`config.mk`:
```
export PLATFORM = asap7
export DESIGN_NAME = bw_io_ddr_lane_seq
export DESIGN_NICKNAME = d
export VERILOG_FILES = /design/src/rtl/bw_io_ddr_pkg.sv /design/src/rtl/bw_io_ddr_rd_fifo.sv /design/src/rtl/bw_io_ddr_lane_seq.sv
export SDC_FILE = /design/constraint.sdc
export NUM_CORES = 1
export LEC_CHECK = 0
export BUFFER_PORTS_ARGS = -buffer_cell BUFx4_ASAP7_75t_R
export CAP_MARGIN = 10
export CORE_UTILIZATION = 35
export CORNER = WC
export DETAILED_ROUTE_END_ITERATION = 16
export PLACE_DENSITY = 0.6
export SLEW_MARGIN = 0
export SYNTH_ARGS = -nofsm -noshare
export SYNTH_HDL_FRONTEND = slang
export SYNTH_SLANG_ARGS = --single-unit
```
`constraint.sdc`:
```
# times in ps, capacitances in fF
create_clock -name rclk -period 960 [get_ports rclk]
set_input_delay 96 -clock rclk [delete_from_list [all_inputs] [get_ports rclk]]
set_output_delay 96 -clock rclk [all_outputs]
set_load 0.5 [all_outputs]
```
`src/rtl/bw_io_ddr_pkg.sv`:
```
// Shared types and constants for the DDR byte-lane sequencer.
// Holds the write-path state encoding, burst beat counts and beat-counter width.
package bw_io_ddr_pkg;

    typedef enum logic [1:0] {
        WR_IDLE = 2'd0,
        WR_PRE  = 2'd1,
        WR_DATA = 2'd2,
        WR_POST = 2'd3
    } wr_state_e;

    localparam int unsigned BEATS_BL4  = 2;
    localparam int unsigned BEATS_BL8  = 4;
    localparam int unsigned BEAT_CNT_W = $clog2(BEATS_BL8);
    // Wide enough to hold the beat count itself (4), not just the index.
    localparam int unsigned BL_W       = BEAT_CNT_W + 1;

    // Beat count for the burst length requested at acceptance.
    function automatic logic [BL_W-1:0] burst_beats(input logic bl4);
        return bl4 ? BL_W'(BEATS_BL4) : BL_W'(BEATS_BL8);
    endfunction

endpackage

```
`src/rtl/bw_io_ddr_rd_fifo.sv`:
```
// Read capture FIFO, first-word-fall-through, with sticky overflow/underflow flags.
// Ports:
//   clk, rst_n       : clock, async active-low reset
//   push, wdata      : write request and payload
//   pop              : consume head (ignored when empty)
//   err_clr          : clear sticky flags (a new error in the same cycle wins)
//   valid, head      : registered not-empty flag and head entry (head holds when empty)
//   overflow         : sticky, set by push into a full FIFO without a pop
//   underflow        : sticky, set by pop while empty
module bw_io_ddr_rd_fifo
    import bw_io_ddr_pkg::*;
#(
    parameter int unsigned WIDTH = 8,
    parameter int unsigned DEPTH = 4
) (
    input  logic             clk,
    input  logic             rst_n,
    input  logic             push,
    input  logic [WIDTH-1:0] wdata,
    input  logic             pop,
    input  logic             err_clr,
    output logic             valid,
    output logic [WIDTH-1:0] head,
    output logic             overflow,
    output logic             underflow
);

    localparam int unsigned PTR_W = $clog2(DEPTH);
    localparam int unsigned CNT_W = PTR_W + 1;

    logic [WIDTH-1:0] mem [DEPTH];
    logic [PTR_W-1:0] wr_ptr_q, rd_ptr_q;
    logic [CNT_W-1:0] count_q, count_n;
    logic [WIDTH-1:0] head_n;
    logic             empty, full, pop_ok, push_ok, ovf_set, unf_set;

    assign empty   = (count_q == '0);
    assign full    = (count_q == CNT_W'(DEPTH));
    assign pop_ok  = pop && !empty;
    // A pop in the same cycle frees the slot, so a full FIFO still accepts.
    assign push_ok = push && (!full || pop_ok);
    assign ovf_set = push && full && !pop_ok;
    assign unf_set = pop && empty;

    assign count_n = count_q + CNT_W'(push_ok) - CNT_W'(pop_ok);

    // Next head: the following stored entry on pop, or the incoming word when
    // the FIFO is (or becomes) empty; otherwise hold.
    always_comb begin
        head_n = head;
        if (pop_ok && (count_q > CNT_W'(1))) begin
            head_n = mem[rd_ptr_q + PTR_W'(1)];
        end else if (push_ok && (empty || pop_ok)) begin
            head_n = wdata;
        end
    end

    // Storage array, no reset needed: contents are only observed via head.
    always_ff @(posedge clk) begin
        if (push_ok) begin
            mem[wr_ptr_q] <= wdata;
        end
    end

    // Pointers, count, head and sticky flags.
    always_ff @(posedge clk or negedge rst_n) begin
        if (!rst_n) begin
            wr_ptr_q  <= '0;
            rd_ptr_q  <= '0;
            count_q   <= '0;
            valid     <= 1'b0;
            head      <= '0;
            overflow  <= 1'b0;
            underflow <= 1'b0;
        end else begin
            if (push_ok) begin
                wr_ptr_q <= wr_ptr_q + PTR_W'(1);
            end
            if (pop_ok) begin
                rd_ptr_q <= rd_ptr_q + PTR_W'(1);
            end
            count_q   <= count_n;
            valid     <= (count_n != '0);
            head      <= head_n;
            overflow  <= ovf_set || (overflow && !err_clr);
            underflow <= unf_set || (underflow && !err_clr);
        end
    end

endmodule

```
`src/rtl/bw_io_ddr_lane_seq.sv`:
```
// DDR byte-lane sequencer: write-burst FSM driving DQ/DQS enables and DDR data
// registers, plus a read capture FIFO toward the core.
// Ports:
//   rclk, arst_l                      : lane clock, async active-low reset
//   burst_length_four                 : 1 = BL4 (2 beats), 0 = BL8 (4 beats)
//   dram_io_channel_disabled          : synchronous abort/hold of the write path
//   wr_start                          : write burst request
//   wr_busy                           : write FSM not idle
//   wr_data_rd                        : core presents beat data this cycle (combinational)
//   data_pos, data_neg                : beat data from core
//   dq_pos_out, dq_neg_out            : registered DDR data to DQ pads
//   dq_oe, dqs_oe, dqs_clk_en         : pad enables
//   rd_cap_valid, rd_cap_pos/neg      : pad-side read capture
//   rd_pop, rd_valid                  : FIFO consume / not-empty
//   io_dram_data_in, io_dram_data_in_hi : FIFO head rise/fall halves
//   err_clr, rd_overflow, rd_underflow: sticky FIFO error flags
module bw_io_ddr_lane_seq
    import bw_io_ddr_pkg::*;
#(
    parameter int unsigned DQ_W       = 4,
    parameter int unsigned FIFO_DEPTH = 4
) (
    input  logic            rclk,
    input  logic            arst_l,
    input  logic            burst_length_four,
    input  logic            dram_io_channel_disabled,
    input  logic            wr_start,
    output logic            wr_busy,
    output logic            wr_data_rd,
    input  logic [DQ_W-1:0] data_pos,
    input  logic [DQ_W-1:0] data_neg,
    output logic [DQ_W-1:0] dq_pos_out,
    output logic [DQ_W-1:0] dq_neg_out,
    output logic            dq_oe,
    output logic            dqs_oe,
    output logic            dqs_clk_en,
    input  logic            rd_cap_valid,
    input  logic [DQ_W-1:0] rd_cap_pos,
    input  logic [DQ_W-1:0] rd_cap_neg,
    input  logic            rd_pop,
    output logic            rd_valid,
    output logic [DQ_W-1:0] io_dram_data_in,
    output logic [DQ_W-1:0] io_dram_data_in_hi,
    input  logic            err_clr,
    output logic            rd_overflow,
    output logic            rd_underflow
);

    localparam int unsigned FIFO_W = 2 * DQ_W;

    wr_state_e              state_q, state_n;
    logic [BEAT_CNT_W-1:0]  beat_q, beat_n;
    logic [BL_W-1:0]        bl_q, bl_n;
    logic                   last_beat, start_ok, wr_data_rd_c;
    logic [FIFO_W-1:0]      fifo_head;

    assign start_ok  = wr_start && !dram_io_channel_disabled;
    assign last_beat = (BL_W'(beat_q) == (bl_q - BL_W'(1)));

    // Data is fetched one cycle ahead of the beat, so the seamless-restart
    // fetch depends on this cycle's wr_start and cannot be registered.
    assign wr_data_rd = wr_data_rd_c;

    // Write FSM next-state and data-fetch decode.
    always_comb begin
        state_n      = state_q;
        beat_n       = beat_q;
        bl_n         = bl_q;
        wr_data_rd_c = 1'b0;
        unique case (state_q)
            WR_IDLE: begin
                if (start_ok) begin
                    state_n = WR_PRE;
                    bl_n    = burst_beats(burst_length_four);
                end
            end
            WR_PRE: begin
                wr_data_rd_c = 1'b1;
                state_n      = WR_DATA;
                beat_n       = '0;
            end
            WR_DATA: begin
                if (!last_beat) begin
                    wr_data_rd_c = 1'b1;
                    beat_n       = beat_q + BEAT_CNT_W'(1);
                end else if (start_ok) begin
                    // Seamless back-to-back burst: no POST/PRE in between.
                    wr_data_rd_c = 1'b1;
                    bl_n         = burst_beats(burst_length_four);
                    beat_n       = '0;
                end else begin
                    state_n = WR_POST;
                end
            end
            WR_POST: begin
                state_n = WR_IDLE;
            end
            default: begin
                state_n = WR_IDLE;
            end
        endcase
        if (dram_io_channel_disabled) begin
            state_n = WR_IDLE;
        end
    end

    // State register and registered pad decodes (taken from next state so
    // they line up with the state they describe).
    always_ff @(posedge rclk or negedge arst_l) begin
        if (!arst_l) begin
            state_q    <= WR_IDLE;
            beat_q     <= '0;
            bl_q       <= '0;
            wr_busy    <= 1'b0;
            dq_oe      <= 1'b0;
            dqs_oe     <= 1'b0;
            dqs_clk_en <= 1'b0;
            dq_pos_out <= '0;
            dq_neg_out <= '0;
        end else begin
            state_q    <= state_n;
            beat_q     <= beat_n;
            bl_q       <= bl_n;
            wr_busy    <= (state_n != WR_IDLE);
            dq_oe      <= (state_n == WR_DATA);
            dqs_clk_en <= (state_n == WR_DATA);
            dqs_oe     <= (state_n != WR_IDLE);
            if (wr_data_rd_c) begin
                dq_pos_out <= data_pos;
                dq_neg_out <= data_neg;
            end
        end
    end

    // Read capture FIFO; rise sample in the upper half of each entry.
    bw_io_ddr_rd_fifo #(
        .WIDTH (FIFO_W),
        .DEPTH (FIFO_DEPTH)
    ) u_rd_fifo (
        .clk       (rclk),
        .rst_n     (arst_l),
        .push      (rd_cap_valid),
        .wdata     ({rd_cap_pos, rd_cap_neg}),
        .pop       (rd_pop),
        .err_clr   (err_clr),
        .valid     (rd_valid),
        .head      (fifo_head),
        .overflow  (rd_overflow),
        .underflow (rd_underflow)
    );

    assign io_dram_data_in    = fifo_head[FIFO_W-1:DQ_W];
    assign io_dram_data_in_hi = fifo_head[DQ_W-1:0];

endmodule
```
==> results of run 1 <==
## sequential cells by signal, summed over array words and instances, names as in the netlist
register and flops:
u_rd_fifo.mem 32, u_rd_fifo.head 8, dq_neg_out 4, dq_pos_out 4, u_rd_fifo.count_q 3, beat_q 2, bl_q 2, state_q 2
u_rd_fifo.rd_ptr_q 2, u_rd_fifo.wr_ptr_q 2, dqs_clk_en 1, dqs_oe 1, u_rd_fifo.overflow 1, u_rd_fifo.underflow 1, u_rd_fifo.valid 1
## kinds of logic (layout without fill, tap and decap cells)
family                    count (synthesis)  in the layout  share of synthesized area [%]
DFF                                      66             66                           46.7
AOI/OAI and AO/OA                        96             96                           22.6
other                                     1             34                         0.0919
and+or+nand+nor                          99             99                           18.8
buffers and inverters                    65            105                           9.80
xor gates and xnor gates                  6              6                           2.02
## final timing paths
check	start	end	slack, ps	depth (start not counted)
max	state_q[0]$_DFF_PN0_	wr_data_rd	314	5
min reg2reg	u_rd_fifo.overflow$_DFF_PN0_	u_rd_fifo.overflow$_DFF_PN0_	82	1
min	err_clr	u_rd_fifo.overflow$_DFF_PN0_	22	2
min in group asynchronous	arst_l	dqs_oe$_DFF_PN0_	24	1
max reg2reg	u_rd_fifo.count_q[1]$_DFF_PN0_	u_rd_fifo.mem[0][5]$_DFFE_PP_	489	5
max in group asynchronous	arst_l	u_rd_fifo.head[0]$_DFFE_PN0P_	892	1
## layer usage
layer  GRT usage, %  part of all wire [%]  vias up  wire [um]
M1                -                     -     1219          -
M5             3.32                   5.4        0         46
M6                0                     0        0          0
M4             1.78                   6.9       43         59
M2             14.2                    41     1726        354
M7                0                     0        -          0
M3             11.0                    46      141        399
## final cells by class
cell class,instances,area share [%]
Sequential cell,66,39.9
Multi-Input combinational cell,201,37.2
Tie cell,34,2.67
Timing Repair Buffer,47,8.62
Clock buffer,14,3.59
Clock inverter,2,0.262
Inverter,42,3.38
Tap cell,84,4.40
## power by group through the flow
stage                     sequential, mW  combinational (mW)  clock, mW
final                              0.135               0.123     0.0548
after floorplan                    0.129               0.112          0
after global routing               0.138               0.130     0.0580
after detailed placement           0.137               0.123          0
after global placement             0.137               0.122          0
after CTS                          0.135               0.124     0.0554
## metrics by stage
| stage | util (%) | total power, mW |
|---|---|---|
| after detailed placement | 40.7 | 0.261 |
| after CTS | 42.3 | 0.315 |
| after global routing | 42.3 | 0.326 |
| final | 42.3 | 0.313 |
| after floorplan | - | 0.241 |
| after global placement | 40.7 | 0.260 |
## worst reg2reg max path, delay by kind of cell, from the launching register on
family / cells / stage delay, ps
and+or+nand+nor: 3 / 228
AOI/OAI and AO/OA: 2 / 93
DFF: 1 / 146
## layout by cell type, fill, tap and decap left out, drive strengths merged, types with 4 or more instances in the layout
cell,instances
NOR2,34
BUF,61
DFFASRHQN,34
AND3,8
OA21,12
NAND2,8
AO21,40
OR3,27
OR2,5
OA22,9
DFFHQN,32
XNOR2,4
AND4,5
TIEHI,34
INV,44
AND2,9
OA211,7
OAI21,12
OAI22,8
==> metrics, run 1 <==
fin area=55.7 um2; Clock Power Share=17.5%; Crit path required time=864 ps; top cells by count, synth=41 x INVx1, 34 x AO21x1, 34 x DFFASRHQNx1, 34 x NOR2x1, 32 x DFFHQNx1; die area=187 um2; diode count=0; Core ar.=132 um2; GRT Util Overall=6.12%; I/O pin count=48; Ys Warns=1; switching portion of total power=31.9%; Syn-to-layout area delta=16.9%; Sequential Power Share=43.2%; worst-margin pin slew=231 ps; Critical Path AT=550 ps; Register Area=22.2 um2; Worst Hold Class=in -> reg; CTS tree=built; Root Driver=BUFx4; CP max stage cell=DFFASRHQNx1; FILL cells=669; FMAX=1550 MHz; Iteration-0 DRC Markers=69; CP Cell Sequence=INVx1 -> AO211x2 -> AOI211x1 -> NOR2x1 -> BUFx4; vias in the first global route=2967; Layout Cells excl Fill=490; clk buf depth=2; # port buffers=47; DP Wirelength=590 um; top-count cell post-synth=INVx1; primary flip-flop cell chosen by synthesis mapping=DFFASRHQNx1; GP Congestion=0.552; area of the multi-input gates=20.7 um2; Clock transition at path regs=31 ps; Startpoint Class=register; post-CTS setup buffers=0; largest net degree at the start of global routing=35; Buf+Inv Stages, Crit Path=2; slew margin rel.=27.8%; P per Cell Area=5620 nW/um2; Syn Area/Cell=0.143 um2; CTS resizes=0; Synth area leader=DFFASRHQNx1; nets@finish=425; routed vias/inst=6.39; largest cells by area after synthesis=DFFASRHQNx1 27%, DFFHQNx1 20%, AO21x1 6.2%; Synth Register Bits=66; # clock sinks=66; VDD IR max=1.51 mV; Worst-Skew Late Latency=92 ps; final setup margin=314 ps; family with the most delay on the worst path=flip-flops; via count=3129; number of max-cap violations=0; Pins Over Slew Limit=0; Slowest Stage Delay on Critical Path=130 ps; Setup TNS=0 ps; Combinational Power Share=39.3%; clock skew=5.55 ps; Yosys top cell area share=27.1%; share of layout cells above drive strength 1=29.6%; worst slack, placed=410 ps; drt drc=0; first-pass GRT wire length=1.42 mm; Routed Antenna Nets=0; ys async rst share=51.5%; Pint=212 uW; Setup violations, final=0; Hold-fix buffers, CTS=0; Final Cycle Share=67.3%; total gr overflow=0; depth of the CTS H-tree=3; First-pass DRT Iterations=4; Die Wd=13.7 um; total CTS buffers=9; status=completed; site row count=42; Placed Cells=474; final hold violation count=0; final WL=859 um; crit-path max FO=11; RSZ-0062 raised after global routing=no; Mapped Cells=333; DR WL/cell=1.75 um; CP endpoint kind=primary output; Die Y=13.7 um; register area share after synthesis=46.7%; static leakage=550 nW; Switch Pwr=99.8 uW; Period minus WS final=646 ps; hold_ws=22.0 ps; Initial Util=36.2%; library cells used by synthesis=35; critical path type=reg -> out; Mapped Area=47.6 um2; placed cell areas=53.5 um2
Note: power is estimated with default switching activity, not from simulation.
==> run 2, diff against run 1 <==
==> constraint.sdc (replaced) <==
# times in ps, capacitances in fF
create_clock -name rclk -period 640 [get_ports rclk]
set_input_delay 64 -clock rclk [delete_from_list [all_inputs] [get_ports rclk]]
set_output_delay 64 -clock rclk [all_outputs]
set_load 0.5 [all_outputs]
==> metrics, run 2 (synthesis results as in run 1) <==
number of max-cap violations=0 (unchanged); Final Cycle Share=81.8%; Switch Pwr=149 uW (was 99.8 uW); wl on M2=367 um (was 354 um); GP Congestion=0.523 (was 0.552); R2R depth=5 (unchanged); hold depth=3 (was 2); Layout Cells excl Fill=496 (was 490); Sequential Power Share=42.0% (was 43.2%); R2R Setup Slk=178 ps (was 489 ps); DR WL/cell=1.74 um (was 1.75 um); via count=3103 (was 3129); switching portion of total power=31.9% (about the same); Iteration-0 DRC Markers=113 (was 69); RR Endpoint=u_rd_fifo.mem[0][5]$_DFFE_PP_ (unchanged); static leakage=556 nW (was 550 nW); status=completed (unchanged); clk buf depth=2 (unchanged); Pins Over Slew Limit=0 (unchanged); total gr overflow=0 (unchanged); largest register by flop count=u_rd_fifo.mem (unchanged); placed cell areas=53.7 um2 (was 53.5 um2); Slowest Stage Delay on Critical Path=135 ps (was 130 ps); largest net degree at the start of global routing=35 (unchanged); FMAX=1910 MHz; CP max stage cell=DFFASRHQNx1 (unchanged); drt drc=0 (unchanged); Root Driver=BUFx4 (unchanged); Core ar.=132 um2 (unchanged); Syn-to-layout area delta=17.7% (was 16.9%); Crit path required time=576 ps (was 864 ps); crit-path max FO=9 (was 11); Worst-Skew Late Latency=90 ps (was 92 ps); VDD IR max=2.04 mV (was 1.51 mV); commonest non-fill, non-tap cell in the layout=BUFx4 (unchanged); routed wl M3=402 um (was 399 um); Placed Cells=477 (was 474); most frequent cells in the layout=56 x BUFx4, 41 x INVx1 (unchanged); Buf+Inv Stages, Crit Path=2 (unchanged); First-pass DRT Iterations=4 (unchanged); fin area=56.1 um2 (was 55.7 um2); R2R Path Start=u_rd_fifo.count_q[1]$_DFF_PN0_ (unchanged); GRT Util Overall=5.93% (was 6.12%); DR WL M4=48 um (was 59 um); final WL=862 um (was 859 um); family with the most delay on the worst path=flip-flops (unchanged); # clock sinks=66 (unchanged); depth of the CTS H-tree=3 (unchanged); I/O pin count=48 (unchanged); vias in the first global route=2981 (was 2967); CTS tree=built (unchanged); clock skew=6.18 ps (was 5.55 ps); diode count=0 (unchanged); min-delay src=err_clr (unchanged); Clock Power Share=17.3% (was 17.5%); Setup TNS=0 ps (unchanged); critical path type=reg -> out (unchanged); P per Cell Area=8350 nW/um2 (was 5620 nW/um2); share of layout cells above drive strength 1=30.6% (was 29.6%); Die Wd=13.7 um (unchanged); final hold violation count=0 (unchanged); routed vias/inst=6.26 (was 6.39); slew margin rel.=31.8% (was 27.8%); site row count=42 (unchanged); Setup violations, final=0 (unchanged); max FFs per register=32 (unchanged); Initial Util=36.2% (unchanged); worst-margin pin slew=218 ps (was 231 ps); CP Cell Sequence=INVx1 -> AO211x2 -> AOI211x1 -> NOR2x1 -> BUFx4 (unchanged); Hold Crit Endpoint=u_rd_fifo.overflow$_DFF_PN0_ (unchanged); overall power=468 uW (was 313 uW); die area=187 um2 (unchanged); Clock transition at path regs=32 ps (was 31 ps); final core occ=42.6% (was 42.3%); Combinational Power Share=40.7% (was 39.3%); CP endpoint kind=primary output (unchanged); Worst Hold Class=in -> reg (unchanged); first-pass GRT wire length=1.38 mm (was 1.42 mm); RSZ-0062 raised after global routing=no (unchanged); nets@finish=431 (was 425); Critical Path AT=460 ps (was 550 ps); Startpoint Class=register (unchanged); # port buffers=47 (unchanged); DP Wirelength=592 um (was 590 um); total CTS buffers=9 (unchanged); Period minus WS final=524 ps; Routed Antenna Nets=0 (unchanged); Die Y=13.7 um (unchanged); Pint=318 uW (was 212 uW); Top Registers=u_rd_fifo.mem: 32 flops, u_rd_fifo.head: 8 flops (unchanged)
-- run 2: how the worst max path moves through the flow --
stage	cells after the start	from	to
detailed placement	5	u_rd_fifo.count_q[1]$_DFF_PN0_	u_rd_fifo.mem[0][5]$_DFFE_PP_
finish	5	state_q[0]$_DFF_PN0_	wr_data_rd
global route	5	state_q[0]$_DFF_PN0_	wr_data_rd
CTS	5	state_q[0]$_DFF_PN0_	wr_data_rd
global placement	5	u_rd_fifo.count_q[1]$_DFF_PN0_	u_rd_fifo.mem[2][5]$_DFFE_PP_
floorplan	7	u_rd_fifo.count_q[2]$_DFF_PN0_	u_rd_fifo.mem[1][1]$_DFFE_PP_
-- run 2: what timing repair did --
item	in CTS	in global routing
endpoints found under the hold margin	36	0
gates resized for setup	0	0
setup buffers	0	0
hold buffers	3	0
-- run 2: area by class of cell --
| type | count | area, um2 |
|---|---|---|
| sequential | 66 | 22.2 |
| timing repair buffer | 53 | 5.23 |
| clock inverter | 2 | 0.146 |
| tap | 84 | 2.45 |
| tie | 34 | 1.49 |
| fill | 654 | 75.6 |
| multi-input combinational | 201 | 20.7 |
| clock buffer | 14 | 1.95 |
| inverter | 42 | 1.88 |
-- run 2: worst min-delay path: stages --
cell and delay, ps:
BUFx2 19, BUFx4 32, OAI21x1 12
-- run 2: power groups by stage --
stage	logic [mW]	registers, mW	clock network, mW
6_report	0.191	0.197	0.0812
5_1_grt	0.202	0.200	0.0853
4_1_cts	0.192	0.197	0.0823
3_5_place_dp	0.191	0.200	0
3_3_place_gp	0.190	0.200	0
2_1_floorplan	0.168	0.193	0
-- run 2: per-stage QoR --
step	setup WS (ps)	hold slack [ps]
final	116	13.2
after global routing	88.6	8.52
after CTS	112	11.1
after detailed placement	187	83.2
after global placement	196	82.6
after floorplan	269	35.8
-- run 2: per-layer routing --
metal	vias to the layer above	track usage (%)	part of all wire (%)
M1	1231	-	-
M2	1711	13.5	43
M3	118	11.3	47
M4	43	1.41	5.6
M5	0	3.05	5.1
M6	0	0	0
M7	-	0	0
==> run 3, diff against run 2 <==
--- a/config.mk
+++ b/config.mk
@@ -10,7 +10,7 @@
 export CORE_UTILIZATION = 35
 export CORNER = WC
 export DETAILED_ROUTE_END_ITERATION = 16
-export PLACE_DENSITY = 0.6
+export PLACE_DENSITY = 0.62
 export SLEW_MARGIN = 0
 export SYNTH_ARGS = -nofsm -noshare
 export SYNTH_HDL_FRONTEND = slang
==> constraint.sdc (replaced) <==
# times in ps, capacitances in fF
create_clock -name rclk -period 445 [get_ports rclk]
set_input_delay 44.5 -clock rclk [delete_from_list [all_inputs] [get_ports rclk]]
set_output_delay 44.5 -clock rclk [all_outputs]
set_load 0.5 [all_outputs]
==> metrics, run 3 (synthesis results as in run 1) <==
switching portion of total power=32.4% (was 31.9%); diode count=0 (unchanged); Critical Path AT=387 ps (was 460 ps); final WL=866 um (was 862 um); max FFs per register=32 (unchanged); total CTS buffers=9 (unchanged); worst-margin pin slew=149 ps (was 218 ps); Setup violations, final=0 (unchanged); GP Congestion=0.536 (was 0.523); commonest non-fill, non-tap cell in the layout=BUFx4 (unchanged); Routed Antenna Nets=0 (unchanged); FILL cells=663 (was 654); site row count=42 (unchanged); wl on M2=352 um (was 367 um); Switch Pwr=215 uW (was 149 uW); Placed Cells=487 (was 477); share of layout cells above drive strength 1=34.6% (was 30.6%); GRT Util Overall=5.91% (was 5.93%); DR WL/cell=1.67 um (was 1.74 um); Die Y=13.7 um (unchanged); slew margin rel.=53.4% (was 31.8%); Syn-to-layout area delta=20.5% (was 17.7%); I/O pin count=48 (unchanged); FMAX=2320 MHz; Pins Over Slew Limit=0 (unchanged); final setup margin=13.7 ps (was 116 ps); P per Cell Area=11500 nW/um2 (was 8350 nW/um2); Final Cycle Share=96.9%; hold_ws=4.50 ps (was 13.2 ps); crit-path max FO=4 (was 9); most frequent cells in the layout=56 x BUFx4, 40 x INVx1, 34 x AO21x1, 34 x DFFASRHQNx1, 34 x TIEHIx1 (was 56 x BUFx4, 41 x INVx1); Pint=447 uW (was 318 uW); worst slack, placed=70.8 ps (was 187 ps); routed vias/inst=6.21 (was 6.26); Clock transition at path regs=32 ps (about the same); routed wl M3=412 um (was 402 um); largest register by flop count=u_rd_fifo.mem (unchanged); critical path type=reg -> out (unchanged); Worst-Skew Late Latency=89 ps (was 90 ps); Core ar.=132 um2 (unchanged); DR WL M4=58 um (was 48 um); Layout Cells excl Fill=518 (was 496); Iteration-0 DRC Markers=51 (was 113); vias in the first global route=2947 (was 2981); number of max-cap violations=0 (unchanged); Period minus WS final=431 ps; die area=187 um2 (unchanged); Register Area=22.2 um2 (unchanged); largest net degree at the start of global routing=22 (was 35); drt drc=0 (unchanged); via count=3219 (was 3103); Initial Util=36.2% (unchanged); R2R depth=7 (was 5); Root Driver=BUFx4 (unchanged); First-pass DRT Iterations=3 (was 4); Die Wd=13.7 um (unchanged); CP endpoint kind=primary output (unchanged); DP Wirelength=626 um (was 592 um); Clock Power Share=14.4% (was 17.3%); overall power=662 uW (was 468 uW); Worst Hold Class=in -> reg (unchanged); Crit path required time=401 ps (was 576 ps); depth of the CTS H-tree=3 (unchanged); status=completed (unchanged); Sequential Power Share=42.7% (was 42.0%); CTS tree=built (unchanged); Startpoint Class=register (unchanged); Top Registers=u_rd_fifo.mem: 32 flops, u_rd_fifo.head: 8 flops (unchanged); Combinational Power Share=43.0% (was 40.7%); nets@finish=453 (was 431); final hold violation count=0 (unchanged); static leakage=574 nW (was 556 nW); VDD IR max=3.36 mV (was 2.04 mV); clock skew=5.82 ps (was 6.18 ps); total gr overflow=0 (unchanged); hold depth=2 (was 3); # clock sinks=66 (unchanged); clk buf depth=2 (unchanged); first-pass GRT wire length=1.37 mm (was 1.38 mm); # port buffers=47 (unchanged); area of the multi-input gates=20.7 um2 (about the same)
run 3: what timing repair did:
item | in CTS | in global routing
setup buffers | 1 | 1
hold buffers | 6 | 7
endpoints found under the setup margin | 1 | 1
pin swaps | 0 | 1
gates resized for setup | 1 | 1
gates cloned | 0 | 0
hold endpoints to repair | 38 | 13
run 3: worst paths after layout:
check	start	to	slack (ps)
min in group asynchronous	arst_l	u_rd_fifo.head[3]$_DFFE_PN0P_	5
worst min-delay path	rd_cap_neg[1]	u_rd_fifo.mem[0][1]$_DFFE_PP_	5
worst max-delay path	beat_q[1]$_DFFE_PN0P_	wr_data_rd	14
worst max register to register	beat_q[1]$_DFFE_PN0P_	dq_neg_out[2]$_DFFE_PN0P_	38
max in group asynchronous	arst_l	dqs_oe$_DFF_PN0_	319
worst min register to register	u_rd_fifo.head[7]$_DFFE_PN0P_	u_rd_fifo.head[7]$_DFFE_PN0P_	84
run 3: layer usage:
layer | vias to the layer above | part of all wire [%] | GRT usage (%)
M5 | 0 | 5.0 | 3.16
M3 | 148 | 48 | 11.1
M2 | 1747 | 41 | 13.6
M7 | - | 0 | 0
M4 | 49 | 6.7 | 1.37
M6 | 0 | 0 | 0
M1 | 1275 | - | -
run 3: power by group through the flow:
stage	Combinational, mW	Clock (mW)	Sequential [mW]
global route	0.300	0.101	0.287
CTS	0.285	0.0970	0.282
global placement	0.280	0	0.287
detailed placement	0.283	0	0.287
finish	0.285	0.0951	0.283
floorplan	0.242	0	0.278
run 3: metrics by stage:
step                      setup TNS, ps  area, um2  util (%)
after floorplan                       0       49.1         -
after global placement                0       54.5      41.4
after detailed placement              0       54.5      41.4
after CTS                             0       56.8      43.1
after global routing             -0.565       57.4      43.6
final                                 0       57.4      43.6
run 3: area by class of cell:
class                           instances  area share [%]
Clock buffer                           15            2.82
Clock inverter                          1           0.127
Inverter                               42            3.30
Multi-Input combinational cell        201            36.2
Sequential cell                        66            38.7
Tap cell                               84            4.27
Tie cell                               34            2.59
Timing Repair Buffer                   75            12.0
run 3: worst max-delay path, cell delays in order, from the launching register on:
cell         delay (ps)
DFFASRHQNx1         102
INVx2                23
OR3x1                56
AOI211x1             43
NOR2x2               28
BUFx4                44
